`src/rtl/ex_dest_hazard_ctrl_if.sv`:
```
// ID/EX boundary bundle for the EX destination/hazard controller.
// The master drives the ID-stage instruction fields and flush; the slave
// (the controller) returns the EX dest select, stall/bubble and forwarding selects.
interface ex_dest_hazard_ctrl_if #(
  parameter int unsigned RW = 5
) ();
  logic          id_valid;
  logic [RW-1:0] id_rs;
  logic [RW-1:0] id_rt;
  logic [RW-1:0] id_rd;
  logic          id_regdst;
  logic          id_regwrite;
  logic          id_memread;
  logic          flush;
  logic          ex_sel;
  logic [RW-1:0] ex_dest;
  logic          stall;
  logic          bubble;
  logic [1:0]    fwd_a;
  logic [1:0]    fwd_b;

  modport master (
    output id_valid, id_rs, id_rt, id_rd, id_regdst, id_regwrite, id_memread, flush,
    input  ex_sel, ex_dest, stall, bubble, fwd_a, fwd_b
  );

  modport slave (
    input  id_valid, id_rs, id_rt, id_rd, id_regdst, id_regwrite, id_memread, flush,
    output ex_sel, ex_dest, stall, bubble, fwd_a, fwd_b
  );
endinterface

```
`src/rtl/ex_dest_hazard_ctrl.sv`:
```
// EX-stage destination-mux controller: latches the regdst select, tracks in-flight
// destinations through EX/MEM/WB, sequences load-use stalls and drives operand forwarding.
module ex_dest_hazard_ctrl #(
  parameter int unsigned LOAD_LAT = 1,
  parameter int unsigned RW       = 5
) (
  input  logic                clk,
  input  logic                rst_n,
  ex_dest_hazard_ctrl_if.slave bus
);

  typedef enum logic [0:0] {StRun, StStall} state_e;

  state_e        r_state, w_state_d;
  logic [1:0]    r_cnt, w_cnt_d;

  // EX stage (dest lives in r_ex_dest, which is also the mux output)
  logic          r_ex_valid, r_ex_regwrite, r_ex_memread, r_ex_sel;
  logic [RW-1:0] r_ex_dest;
  // MEM and WB stages
  logic          r_mem_valid, r_mem_regwrite;
  logic [RW-1:0] r_mem_dest;
  logic          r_wb_valid, r_wb_regwrite;
  logic [RW-1:0] r_wb_dest;

  logic          r_bubble;
  logic [1:0]    r_fwd_a, r_fwd_b;

  logic [RW-1:0] w_id_dest;
  logic          w_hazard, w_stall, w_load_ex, w_ex_take;
  logic          w_ex_fwd_ok, w_mem_fwd_ok;
  logic [1:0]    w_fwd_a_d, w_fwd_b_d;

  assign w_id_dest = bus.id_regdst ? bus.id_rd : bus.id_rt;

  // Load in EX whose destination feeds the instruction now in ID
  assign w_hazard = bus.id_valid & r_ex_valid & r_ex_memread & r_ex_regwrite &
                    (r_ex_dest != '0) &
                    ((r_ex_dest == bus.id_rs) | (r_ex_dest == bus.id_rt));

  // FSM next state, stall and whether the ID instruction may enter EX
  always_comb begin
    w_state_d = r_state;
    w_cnt_d   = r_cnt;
    w_stall   = 1'b0;
    w_load_ex = 1'b0;
    if (bus.flush) begin
      w_state_d = StRun;
      w_cnt_d   = '0;
    end else begin
      unique case (r_state)
        StRun: begin
          if (w_hazard) begin
            w_stall = 1'b1;
            if (LOAD_LAT > 1) begin
              w_state_d = StStall;
              w_cnt_d   = 2'(LOAD_LAT - 1);
            end
          end else begin
            w_load_ex = 1'b1;
          end
        end
        StStall: begin
          w_stall = 1'b1;
          w_cnt_d = r_cnt - 2'd1;
          if (r_cnt == 2'd1) w_state_d = StRun;
        end
        default: w_state_d = StRun;
      endcase
    end
  end

  assign w_ex_take = w_load_ex & bus.id_valid;

  // Forwarding for the instruction entering EX: today's EX becomes its MEM, today's MEM its WB
  assign w_ex_fwd_ok  = r_ex_valid & r_ex_regwrite & (r_ex_dest != '0);
  assign w_mem_fwd_ok = r_mem_valid & r_mem_regwrite & (r_mem_dest != '0);

  // Per-operand forward select, MEM result beats WB result
  always_comb begin
    w_fwd_a_d = 2'b00;
    w_fwd_b_d = 2'b00;
    if (w_ex_fwd_ok && (r_ex_dest == bus.id_rs))        w_fwd_a_d = 2'b10;
    else if (w_mem_fwd_ok && (r_mem_dest == bus.id_rs)) w_fwd_a_d = 2'b01;
    if (w_ex_fwd_ok && (r_ex_dest == bus.id_rt))        w_fwd_b_d = 2'b10;
    else if (w_mem_fwd_ok && (r_mem_dest == bus.id_rt)) w_fwd_b_d = 2'b01;
  end

  // FSM state and stall counter
  always_ff @(posedge clk or negedge rst_n) begin
    if (!rst_n) begin
      r_state <= StRun;
      r_cnt   <= '0;
    end else begin
      r_state <= w_state_d;
      r_cnt   <= w_cnt_d;
    end
  end

  // Pipeline stage registers; bubbles carry no regwrite/memread and no forwarding
  always_ff @(posedge clk or negedge rst_n) begin
    if (!rst_n) begin
      r_ex_valid     <= 1'b0;
      r_ex_regwrite  <= 1'b0;
      r_ex_memread   <= 1'b0;
      r_ex_sel       <= 1'b0;
      r_ex_dest      <= '0;
      r_mem_valid    <= 1'b0;
      r_mem_regwrite <= 1'b0;
      r_mem_dest     <= '0;
      r_wb_valid     <= 1'b0;
      r_wb_regwrite  <= 1'b0;
      r_wb_dest      <= '0;
      r_bubble       <= 1'b0;
      r_fwd_a        <= 2'b00;
      r_fwd_b        <= 2'b00;
    end else begin
      r_ex_valid     <= w_ex_take;
      r_ex_regwrite  <= w_ex_take & bus.id_regwrite;
      r_ex_memread   <= w_ex_take & bus.id_memread;
      r_ex_sel       <= bus.id_regdst;
      r_ex_dest      <= w_id_dest;
      r_mem_valid    <= r_ex_valid;
      r_mem_regwrite <= r_ex_regwrite;
      r_mem_dest     <= r_ex_dest;
      r_wb_valid     <= r_mem_valid;
      r_wb_regwrite  <= r_mem_regwrite;
      r_wb_dest      <= r_mem_dest;
      r_bubble       <= ~w_ex_take;
      r_fwd_a        <= w_ex_take ? w_fwd_a_d : 2'b00;
      r_fwd_b        <= w_ex_take ? w_fwd_b_d : 2'b00;
    end
  end

  assign bus.ex_sel  = r_ex_sel;
  assign bus.ex_dest = r_ex_dest;
  assign bus.stall   = w_stall;
  assign bus.bubble  = r_bubble;
  assign bus.fwd_a   = r_fwd_a;
  assign bus.fwd_b   = r_fwd_b;

  // WB stage is tracked so the pipeline depth is explicit; only its valid/dest feed nothing yet
  logic w_wb_unused;
  assign w_wb_unused = ^{r_wb_valid, r_wb_regwrite, r_wb_dest};

endmodule

```
`src/flat_wrapper.sv`:
```
// flat-port wrapper written by rule: the top's interface ports become plain ports
module ex_dest_hazard_ctrl_flat 
#(
  parameter int unsigned LOAD_LAT = 1,
  parameter int unsigned RW       = 5
)
  (clk, rst_n, bus_id_valid, bus_id_rs, bus_id_rt, bus_id_rd, bus_id_regdst, bus_id_regwrite, bus_id_memread, bus_flush, bus_ex_sel, bus_ex_dest, bus_stall, bus_bubble, bus_fwd_a, bus_fwd_b);
  ex_dest_hazard_ctrl_if #(.RW(RW)) bus_i ();
  input  logic clk;
  input  logic rst_n;
  input wire logic [$bits(bus_i.id_valid)-1:0] bus_id_valid;
  input wire logic [$bits(bus_i.id_rs)-1:0] bus_id_rs;
  input wire logic [$bits(bus_i.id_rt)-1:0] bus_id_rt;
  input wire logic [$bits(bus_i.id_rd)-1:0] bus_id_rd;
  input wire logic [$bits(bus_i.id_regdst)-1:0] bus_id_regdst;
  input wire logic [$bits(bus_i.id_regwrite)-1:0] bus_id_regwrite;
  input wire logic [$bits(bus_i.id_memread)-1:0] bus_id_memread;
  input wire logic [$bits(bus_i.flush)-1:0] bus_flush;
  output wire logic [$bits(bus_i.ex_sel)-1:0] bus_ex_sel;
  output wire logic [$bits(bus_i.ex_dest)-1:0] bus_ex_dest;
  output wire logic [$bits(bus_i.stall)-1:0] bus_stall;
  output wire logic [$bits(bus_i.bubble)-1:0] bus_bubble;
  output wire logic [$bits(bus_i.fwd_a)-1:0] bus_fwd_a;
  output wire logic [$bits(bus_i.fwd_b)-1:0] bus_fwd_b;
  assign bus_i.id_valid = bus_id_valid;
  assign bus_i.id_rs = bus_id_rs;
  assign bus_i.id_rt = bus_id_rt;
  assign bus_i.id_rd = bus_id_rd;
  assign bus_i.id_regdst = bus_id_regdst;
  assign bus_i.id_regwrite = bus_id_regwrite;
  assign bus_i.id_memread = bus_id_memread;
  assign bus_i.flush = bus_flush;
  assign bus_ex_sel = bus_i.ex_sel;
  assign bus_ex_dest = bus_i.ex_dest;
  assign bus_stall = bus_i.stall;
  assign bus_bubble = bus_i.bubble;
  assign bus_fwd_a = bus_i.fwd_a;
  assign bus_fwd_b = bus_i.fwd_b;
  ex_dest_hazard_ctrl #(.LOAD_LAT(LOAD_LAT), .RW(RW)) u_core (.clk(clk), .rst_n(rst_n), .bus(bus_i));
endmodule
```
`config.mk`:
```
export PLATFORM = ihp-sg13g2
export DESIGN_NAME = ex_dest_hazard_ctrl_flat
export DESIGN_NICKNAME = d
export VERILOG_FILES = /design/src/rtl/ex_dest_hazard_ctrl_if.sv /design/src/rtl/ex_dest_hazard_ctrl.sv /design/src/flat_wrapper.sv
export SDC_FILE = /design/constraint.sdc
export NUM_CORES = 1
export LEC_CHECK = 0
export BUFFER_PORTS_ARGS = -buffer_cell sg13g2_buf_2
export CAP_MARGIN = 20
export CORE_UTILIZATION = 30
export DETAILED_ROUTE_END_ITERATION = 7
export HOLD_SLACK_MARGIN = 0.05
export PLACE_DENSITY_LB_ADDON = 0.08
export SKIP_CTS_REPAIR_TIMING = 1
export SLEW_MARGIN = 20
export SYNTH_ARGS = -nofsm -noshare
export SYNTH_HDL_FRONTEND = slang
export SYNTH_SLANG_ARGS = --single-unit
```
`constraint.sdc`:
```
create_clock -name clk -period 1.86 [get_ports clk]
set_input_delay 0.093 -clock clk [delete_from_list [all_inputs] [get_ports clk]]
set_output_delay 0.093 -clock clk [all_outputs]
set_load 0.01 [all_outputs]
```
# Word level (Yosys, flattened, before mapping)
# Cells that the tools add are included.
# classes
add_sub_neg,1
eq_ne,5
mux,18
bitwise,15
reduce_logical,7
# op_table
cell,n
equality test 5 bit,4
AND 1 bit,12
two-way mux 2 bit,6
two-way mux 1 bit,10
nonzero test 5 bit,2
two-way mux 5 bit,1
logical AND 1 bit,4
equality test 2 x 1 -> 1 bit (second input constant),1
NOT 1 bit,2
one-hot mux 1 bit (2 select lines),1
nonzero test 2 bit,1
subtractor 2 x 1 -> 2 bit (second input constant),1
OR 1 bit,1
# word_totals
register_bits,24
in_bits,22
wordCells,59

# Depth between registers and ports, before layout
# Gate-level depths: netlist (run 1).
# depth
depth_word,10
depth_mapped,5
mapped_depth_nobuf,5

# Worst setup path after synthesis (run 1)
# Ideal clock, no wire load.
# synth_path
path_kind,reg2out
start,reg u_core.r_ex_dest[2] (netlist: u_core.bus.ex_dest[2])
end,out bus_stall
arrival_time_ns,0.859
t_required_ns,1.767
slack_ns,0.908
stages_incl_launch_ff,6
n_path_buf,0
cell_sequence,dfrbpq_1 or2_1 a221oi_1 a22oi_1 o21ai_1 nor2b_1
# synth_between
elab_chain_len,6
# synth_rtl
item,line,rtl
"start, declared",ex_dest_hazard_ctrl.sv:19,logic [RW-1:0] r_ex_dest;
"start signal, assigned",ex_dest_hazard_ctrl.sv:122,r_ex_dest <= w_id_dest;
equality test 5 bit or nonzero test 5 bit (tied branches),"ex_dest_hazard_ctrl.sv:39, ex_dest_hazard_ctrl.sv:38",
OR 1 bit or AND 1 bit (tied branches),"ex_dest_hazard_ctrl.sv:39, ex_dest_hazard_ctrl.sv:37",
AND 1 bit (*),ex_dest_hazard_ctrl.sv:38,(r_ex_dest != '0) &
two-way mux 1 bit (*),ex_dest_hazard_ctrl.sv:53,if (w_hazard) begin
one-hot mux 1 bit (2 select lines) (*),ex_dest_hazard_ctrl.sv:51,unique case (r_state)
two-way mux 1 bit (*),ex_dest_hazard_ctrl.sv:47,if (bus.flush) begin
"end, declared",flat_wrapper.sv:21,output wire logic [$bits(bus_i.stall)-1:0] bus_stall;
# Mark *: on every way between the ends. The rest lies on a longest branch, timed or not.

# Final worst setup path (run 1)
# layout_path
start,reg u_core.r_ex_dest[3] (netlist: u_core.bus.ex_dest[3])
end,out bus_stall
# Same word-level chain as after synthesis.

==> metrics.csv, run 1 <==
metric;value;unit
internal power;0.859;mW
Layout area overhead;23.1;%
post-route ant nets;0;
Routed WL;3590;um
TNS Setup;0;ps
RePlAce Congestion;0.518;
Final setup viols;0;
Syn Nets;116;
initial antenna violation count;0;
Syn Inst Count;94;
P_sw;0.165;mW
crit path time final;1320;ps
most frequent cells in the layout;buf_2, dfrbpq_1, xor2_1;
DRC;0;
clock share of power;20.5;%
Pre-Repair DR Iteration Count;4;
Max FO, Critical Path;5;
pre-CTS setup slack;730;ps
GR Metal2 Demand/Resource;10.8;%
Die Area;0.0136;sq mm
vias per std cell;5.33;
sw frac;16.1;%
Metal3 wire len;1570;um
reg2reg end;u_core.r_ex_regwrite;
first-pass GRT wire length;5760;um
CTS tree;built;
Die Y;116;um
Ant. Diodes;0;
Fmax;757;MHz
multi-input combinational cell area;782;sq um
most common cell after layout, fill and taps aside;buf_2;
Metal4 Usage GRT;0;%
worst skew pair latency;190;ps
Crit. Startpoint;u_core.bus.ex_dest[3];
GR peak layer;Metal2;
Seq pwr share;70.9;%
initial core utilization;30.9;%
Final Max Tran Viols;0;
DR vias;741;
PwrDens;418;mW/mm^2
Max Cap Viol;0;
worst clock skew;7.75;ps
CP Capture Type;output pin;
clk sinks;24;
reg2reg path depth;5;
crit path DAT;1230;ps
Leakage Power;260;nW
worst-case clock buffer depth;2;
Num CTS Buffers;5;
IO Count;34;
synth warn;1;
sequential share of the synthesized area;59.1;%
VDD IR max;3680;uV
Unique masters post-synth;19;
Hold Path Class;input pin to asynchronous set/reset pin;
vias in the first global route;853;
DR WL Metal4;0;um
critical path type;register to output pin;
startpoint types;register;
H-tree lvl count;2;
post-synthesis average cell area;21.2;sq um
register area;0.00118;sq mm
FF-to-FF Start;u_core.bus.ex_dest[3];
max-fanout violation count;0;
Non-Filler Instances;139;
Fillers;412;
nets@finish;163;
Metal2 WL;2010;um
largest net degree at the start of global routing;9;
clock transition at the registers of the reported paths;40;ps
synthesized area;0.00199;sq mm
Placed Instance Area;0.00231;sq mm
GR Util Metal3;5.98;%
Hold Fails Final Rpt;0;
die width;116;um
Tcrit/Tclk final;71.0;%
FP Rows;21;
# Taps;0;
r2r setup slk;750;ps
Top FF cell, synth;dfrbpq_1;
relative slew slack;90.3;%
GRT Residual Overflow;0;
per-cell routed wire length;25.8;um
Tot GR Track Use;4.03;%
RSZ-0062 raised after global routing;false;
Req. time, crit path;1770;ps
Core Box Area;0.00644;sq mm
Clock Tree Root;buf_4;
Hold WS;77.8;ps
status;completed;
Iter 0 DRT Violations;30;
post-route cell area;0.00245;sq mm
IO Port Bufs;33;
placed instance count;130;
final setup margin;539;ps
Synth Register Bits;24;
DP Wirelength;2920;um
combinational share of power;8.6;%
Worst Max-Slew Pin Slew;243;ps
share of layout cells above drive strength 1;29.5;%
-- power by group through the flow --
| stage | clock network, mW | registers (mW) | logic (mW) |
|---|---|---|---|
| after detailed placement | 0 | 0.734 | 0.0843 |
| after CTS | 0.218 | 0.726 | 0.0847 |
| after floorplan | 0 | 0.734 | 0.0387 |
| after global placement | 0 | 0.734 | 0.0848 |
| after global routing | 0.237 | 0.728 | 0.0982 |
| final | 0.210 | 0.726 | 0.0880 |
-- worst max path at each step --
stage | to | slack [ps] | depth (start not counted)
floorplan | bus_stall | 910 | 5
global placement | bus_stall | 680 | 6
detailed placement | u_core.r_ex_regwrite | 730 | 5
CTS | bus_stall | 520 | 6
global route | bus_stall | 420 | 6
finish | bus_stall | 540 | 6
-- metrics by stage --
step           power, mW  util (%)
2_1_floorplan      0.773         -
3_3_place_gp       0.819      35.9
3_5_place_dp       0.819      35.9
4_1_cts             1.03      37.0
5_1_grt             1.06      38.0
6_report            1.02      38.0
-- synthesized netlist by cell type (2+ instances only) --
cell type / count / share of area, %
nand4_1: 2 / 1.1
nand2_1: 6 / 2.2
mux2_1: 5 / 4.6
nor4_2: 3 / 3.3
nor2b_1: 3 / 1.4
o21ai_1: 2 / 0.91
dfrbpq_1: 24 / 59
nor3_1: 6 / 2.7
nor2_1: 6 / 2.2
xnor2_1: 6 / 4.4
a221oi_1: 3 / 2.2
and2_1: 2 / 0.91
inv_1: 6 / 1.6
xor2_1: 14 / 10
or2_1: 2 / 0.91
-- kinds of logic after synthesis --
kind of cell    count (synthesis)  share of synthesized area, %
flops                          24                          59.1
compound gates                  6                          3.64
buf+inv                         6                          1.64
simple gates                   33                          16.5
xor+xnor                       20                          14.6
mux                             5                          4.56
-- metal layers --
metal / part of all wire, % / vias to the layer above
Metal3: 44 / 0
Metal2: 56 / 310
Metal4: 0 / 0
Metal5: 0 / -
Metal1: - / 431
-- cell type report --
type | instances | share of cell area, %
Timing Repair Buffer | 40 | 15.8
Multi-Input combinational cell | 64 | 31.9
Inverter | 6 | 1.33
Sequential cell | 24 | 48.0
Clock buffer | 5 | 2.96
-- critical path, cell delays in order, from the launching register on --
cell and delay (ps):
dfrbpq_1 260, nor4_2 90, a221oi_1 240, a22oi_1 140
o21ai_1 100, nor2b_1 120, buf_2 100
-- sequential cells by signal (all words and copies together), names as in the netlist --
name	count
u_core.bus.bubble	1
u_core.bus.ex_dest	5
u_core.bus.ex_sel	1
u_core.r_ex_regwrite	1
u_core.r_ex_valid	1
u_core.r_state	1
u_core.r_mem_dest	5
u_core.r_mem_regwrite	1
u_core.bus.fwd_a	2
u_core.r_mem_valid	1
u_core.r_ex_memread	1
u_core.r_cnt	2
u_core.bus.fwd_b	2
No activity file was read; power rests on OpenSTA's default activity.
==> run 2, diff against run 1 <==
==> constraint.sdc (replaced) <==
create_clock -name clk -period 1.4 [get_ports clk]
set_input_delay 0.07 -clock clk [delete_from_list [all_inputs] [get_ports clk]]
set_output_delay 0.07 -clock clk [all_outputs]
set_load 0.01 [all_outputs]
==> run 2 against run 1 <==
Net effect:
- non-clock buffer count is 2 higher
- clock power is 29% higher
- cell area is 0.96% higher
- register-to-register slack worse by 450 ps
- first-iteration DRC count is 37% lower
- total power is 32% higher
- via count is 3.5% higher
- routed wire length is 1.5% lower
- count of clock-buffer cells in the layout stayed put
- global-route usage is 0.067 points lower
- clock skew is 5.0 ps lower
- cell count is 1.4% higher
- highest routed layer is now Metal4
==> metrics.csv, run 2 (synthesized netlist as in run 1, its figures left out) <==
metric;value;unit
crit path time final;1280;ps
Tcrit/Tclk final;91.7;%
critical path type;register to output pin;
DRC;0;
Die Area;0.0136;sq mm
Max FO, Critical Path;5;
Worst Min Path Start;bus_id_rd[2];
Hold Fails Final Rpt;0;
status;completed;
initial antenna violation count;0;
cells along the critical path;nor4_2 > a221oi_1 > a22oi_1 > o21ai_1 > nor2b_1 > buf_2;
Req. time, crit path;1330;ps
worst skew pair latency;190;ps
DR WL Metal4;42;um
post-route ant nets;0;
die width;116;um
Metal3 wire len;1600;um
CP Capture Type;output pin;
Hold Crit Endpoint;u_core.bus.ex_dest[2];
reg2reg path depth;5;
Fmax;779;MHz
Worst Max-Slew Pin Slew;223;ps
crit path DAT;1210;ps
Pre-Repair DR Iteration Count;2;
Die Y;116;um
share of layout cells above drive strength 1;29.1;%
hold path cells;2;
Leakage Power;258;nW
clk sinks;24;
Hold WS;69.0;ps
Num CTS Buffers;5;
Final Max Tran Viols;0;
nets@finish;165;
most common cell after layout, fill and taps aside;buf_2;
Slowest-stage cell, CP;dfrbpq_1;
first-pass GRT wire length;5740;um
relative slew slack;91.1;%
Hold Path Class;input pin to register;
Final setup viols;0;
DP Wirelength;2910;um
vias in the first global route;879;
per-cell routed wire length;25.0;um
Routed WL;3530;um
largest net degree at the start of global routing;9;
Tot GR Track Use;3.96;%
initial core utilization;30.9;%
TNS Setup;0;ps
FF-to-FF Start;u_core.bus.ex_dest[3];
vias per std cell;5.44;
# Taps;0;
FP Rows;21;
Ant. Diodes;0;
Max Cap Viol;0;
PwrDens;548;mW/mm^2
max-fanout violation count;0;
Metal2 WL;1890;um
Crit path largest cell delay;260;ps
Fillers;418;
placed instance count;130;
RSZ-0062 raised after global routing;false;
worst clock skew;2.74;ps
CTS tree;built;
r2r setup slk;300;ps
Non-Filler Instances;141;
clock transition at the registers of the reported paths;40;ps
startpoint types;register;
Iter 0 DRT Violations;19;
H-tree lvl count;2;
RePlAce Congestion;0.519;
most frequent cells in the layout;buf_2, dfrbpq_1, xor2_1;
DR vias;767;
Layout area overhead;24.2;%
IO Count;34;
Core Box Area;0.00644;sq mm
GRT Residual Overflow;0;
IO Port Bufs;33;
VDD IR max;4590;uV
reg2reg end;u_core.r_ex_memread;
worst-case clock buffer depth;2;
Clock Tree Root;buf_4;
-- run 2: area by class of cell --
| cell class | instances | area (sq um) | area share (%) |
|---|---|---|---|
| clock buffer | 5 | 72.6 | 2.93 |
| inverter | 6 | 32.7 | 1.32 |
| multi-input combinational | 64 | 782 | 31.6 |
| sequential | 24 | 1180 | 47.5 |
| timing repair buffer | 42 | 410 | 16.6 |
-- run 2: power by group --
group / switching (mW) / internal (mW) / total, mW
logic: 0.0535 / 0.0658 / 0.119
registers: 0.0189 / 0.946 / 0.965
clock network: 0.139 / 0.132 / 0.271
total: 0.211 / 1.14 / 1.35
-- run 2: critical path, delay by kind of cell, from the launching register on --
family / cells / cell delay (ps)
compound gates: 3 / 470
flops: 1 / 260
simple gates: 2 / 210
buf+inv: 1 / 90
-- run 2: how the worst max path moves through the flow --
stage	depth (start not counted)	start	slack, ps	to
2_1_floorplan	5	u_core.bus.ex_dest[2]	450	u_core.r_ex_memread
3_3_place_gp	6	u_core.bus.ex_dest[3]	240	bus_stall
3_5_place_dp	5	u_core.bus.ex_dest[3]	270	u_core.r_ex_memread
4_1_cts	6	u_core.bus.ex_dest[3]	70	bus_stall
5_1_grt	6	u_core.bus.ex_dest[3]	0.2	bus_stall
6_report	6	u_core.bus.ex_dest[3]	120	bus_stall
-- run 2: routing by layer --
metal | GRT usage, % | vias up | part of all wire (%)
Metal3 | 6.30 | 4 | 45
Metal2 | 10.0 | 324 | 54
Metal1 | - | 439 | -
Metal4 | 0 | 0 | 1.2
Metal5 | 0 | - | 0
-- run 2: per-stage QoR --
| step | utilization [%] | cell area [sq um] | total power, mW | setup slack, ps |
|---|---|---|---|---|
| after floorplan | - | 1990 | 1.03 | 455 |
| after global placement | 35.9 | 2310 | 1.09 | 245 |
| after detailed placement | 35.9 | 2310 | 1.09 | 271 |
| after CTS | 37.0 | 2380 | 1.36 | 73.6 |
| after global routing | 38.4 | 2470 | 1.41 | 0.207 |
| final | 38.4 | 2470 | 1.35 | 116 |
==> run 3, diff against run 2 <==
--- a/config.mk
+++ b/config.mk
@@ -7,10 +7,11 @@
 export LEC_CHECK = 0
 export BUFFER_PORTS_ARGS = -buffer_cell sg13g2_buf_2
 export CAP_MARGIN = 20
+export CORE_MARGIN = 20
 export CORE_UTILIZATION = 30
 export DETAILED_ROUTE_END_ITERATION = 7
 export HOLD_SLACK_MARGIN = 0.05
-export PLACE_DENSITY_LB_ADDON = 0.08
+export PLACE_DENSITY = 0.55
 export SKIP_CTS_REPAIR_TIMING = 1
 export SLEW_MARGIN = 20
 export SYNTH_ARGS = -nofsm -noshare
==> run 3 against run 2 <==
Net effect:
- non-clock buffer count stayed put
- worst hold slack worse by 3.4 ps
- core utilization grew 1.9 points
- first-iteration DRC count grew 53%
- critical path depth is the same
- global-route usage shrank 0.16 points
- sequential cell count unchanged
- register-to-register slack lost 40 ps
- largest power group unchanged
==> metrics.csv, run 3 (synthesized netlist as in run 1, its figures left out) <==
metric;value;unit
status;completed;
IO Port Bufs;33;
DRC;0;
combinational share of power;8.8;%
Ant. Diodes;0;
sw frac;15.7;%
startpoint types;register;
critical path type;register to output pin;
Metal3 wire len;1430;um
Core Box Area;0.00613;sq mm
nets@finish;165;
clk sinks;24;
Seq pwr share;71.2;%
DR vias;759;
vias per std cell;5.38;
Clock Tree Root;buf_4;
share of layout cells above drive strength 1;29.1;%
RePlAce Congestion;0.514;
cells along the critical path;or2_1 > a221oi_1 > a22oi_1 > o21ai_1 > nor2b_1 > buf_2;
Die Area;0.0148;sq mm
placed instance count;130;
reg2reg end;u_core.r_ex_memread;
die width;121;um
Placed Instance Area;0.00231;sq mm
initial core utilization;32.5;%
clock share of power;20.1;%
Slowest-stage cell, CP;dfrbpq_1;
CTS tree;built;
GRT Residual Overflow;0;
Non-Filler Instances;141;
vias in the first global route;803;
final setup margin;124;ps
DR WL Metal4;19;um
max-fanout violation count;0;
post-route cell area;0.00247;sq mm
TNS Setup;0;ps
post-layout util;40.3;%
pre-CTS setup slack;305;ps
Metal2 WL;2220;um
post-route ant nets;0;
Fmax;784;MHz
Pre-Repair DR Iteration Count;4;
Iter 0 DRT Violations;29;
PwrDens;548;mW/mm^2
Max Cap Viol;0;
crit path DAT;1210;ps
Final Power;1.35;mW
# Taps;0;
FF-to-FF Start;u_core.bus.ex_dest[2];
Worst Max-Slew Pin Slew;227;ps
Routed WL;3670;um
Max FO, Critical Path;7;
VDD IR max;2550;uV
initial antenna violation count;0;
Tcrit/Tclk final;91.1;%
worst skew pair latency;190;ps
CP Capture Type;output pin;
clock transition at the registers of the reported paths;50;ps
Crit path largest cell delay;220;ps
most frequent cells in the layout;buf_2, dfrbpq_1, xor2_1;
Final Max Tran Viols;0;
IO Count;34;
largest net degree at the start of global routing;9;
reg2reg path depth;6;
internal power;1.14;mW
r2r setup slk;260;ps
Hold Fails Final Rpt;0;
most common cell after layout, fill and taps aside;buf_2;
RSZ-0062 raised after global routing;false;
P_sw;0.212;mW
DP Wirelength;3010;um
Req. time, crit path;1330;ps
Final setup viols;0;
Leakage Power;239;nW
relative slew slack;91.0;%
Hold WS;65.6;ps
first-pass GRT wire length;5610;um
per-cell routed wire length;26.0;um
worst clock skew;5.37;ps
H-tree lvl count;2;
FP Rows;20;
Num CTS Buffers;5;
Die Y;121;um
Tot GR Track Use;3.80;%
worst-case clock buffer depth;2;
Hold Path Class;input pin to asynchronous set/reset pin;
Layout area overhead;24.2;%
crit path time final;1280;ps
run 3: cell counts in the layout (fill, tap and decap cells not counted):
Identical to the previous run, type by type.
run 3: power by group through the flow:
stage	Clock [mW]	Sequential (mW)	Combinational (mW)
6_report	0.272	0.964	0.119
3_3_place_gp	0	0.974	0.112
4_1_cts	0.286	0.964	0.112
5_1_grt	0.317	0.966	0.130
2_1_floorplan	0	0.975	0.0514
3_5_place_dp	0	0.975	0.112
run 3: how the worst max path moves through the flow:
stage / start / end / depth (start not counted)
final: u_core.bus.ex_dest[2] / bus_stall / 6
after global routing: u_core.bus.ex_dest[2] / bus_stall / 6
after CTS: u_core.bus.ex_dest[3] / bus_stall / 6
after detailed placement: u_core.bus.ex_dest[3] / u_core.r_ex_memread / 5
after global placement: u_core.bus.ex_dest[2] / bus_stall / 6
after floorplan: u_core.bus.ex_dest[2] / u_core.r_ex_memread / 5
run 3: critical path, delay by kind of cell (launching register included):
kind	cells	cell delay, ps
AOI/OAI and AO/OA	3	460
and+or+nand+nor	2	240
buffers and inverters	1	90
DFF	1	220
run 3: area by class of cell:
type	count	area, sq um
Multi-Input combinational cell	64	782
Inverter	6	32.7
Fill cell	389	3660
Timing Repair Buffer	42	410
Sequential cell	24	1180
Clock buffer	5	72.6
run 3: per-layer routing:
metal   global-route usage (%)  share of wire, %  up-vias
Metal5                       0                 0        -
Metal4                       0              0.52        0
Metal3                    5.36                39        8
Metal2                    10.5                61      318
Metal1                       -                 -      433
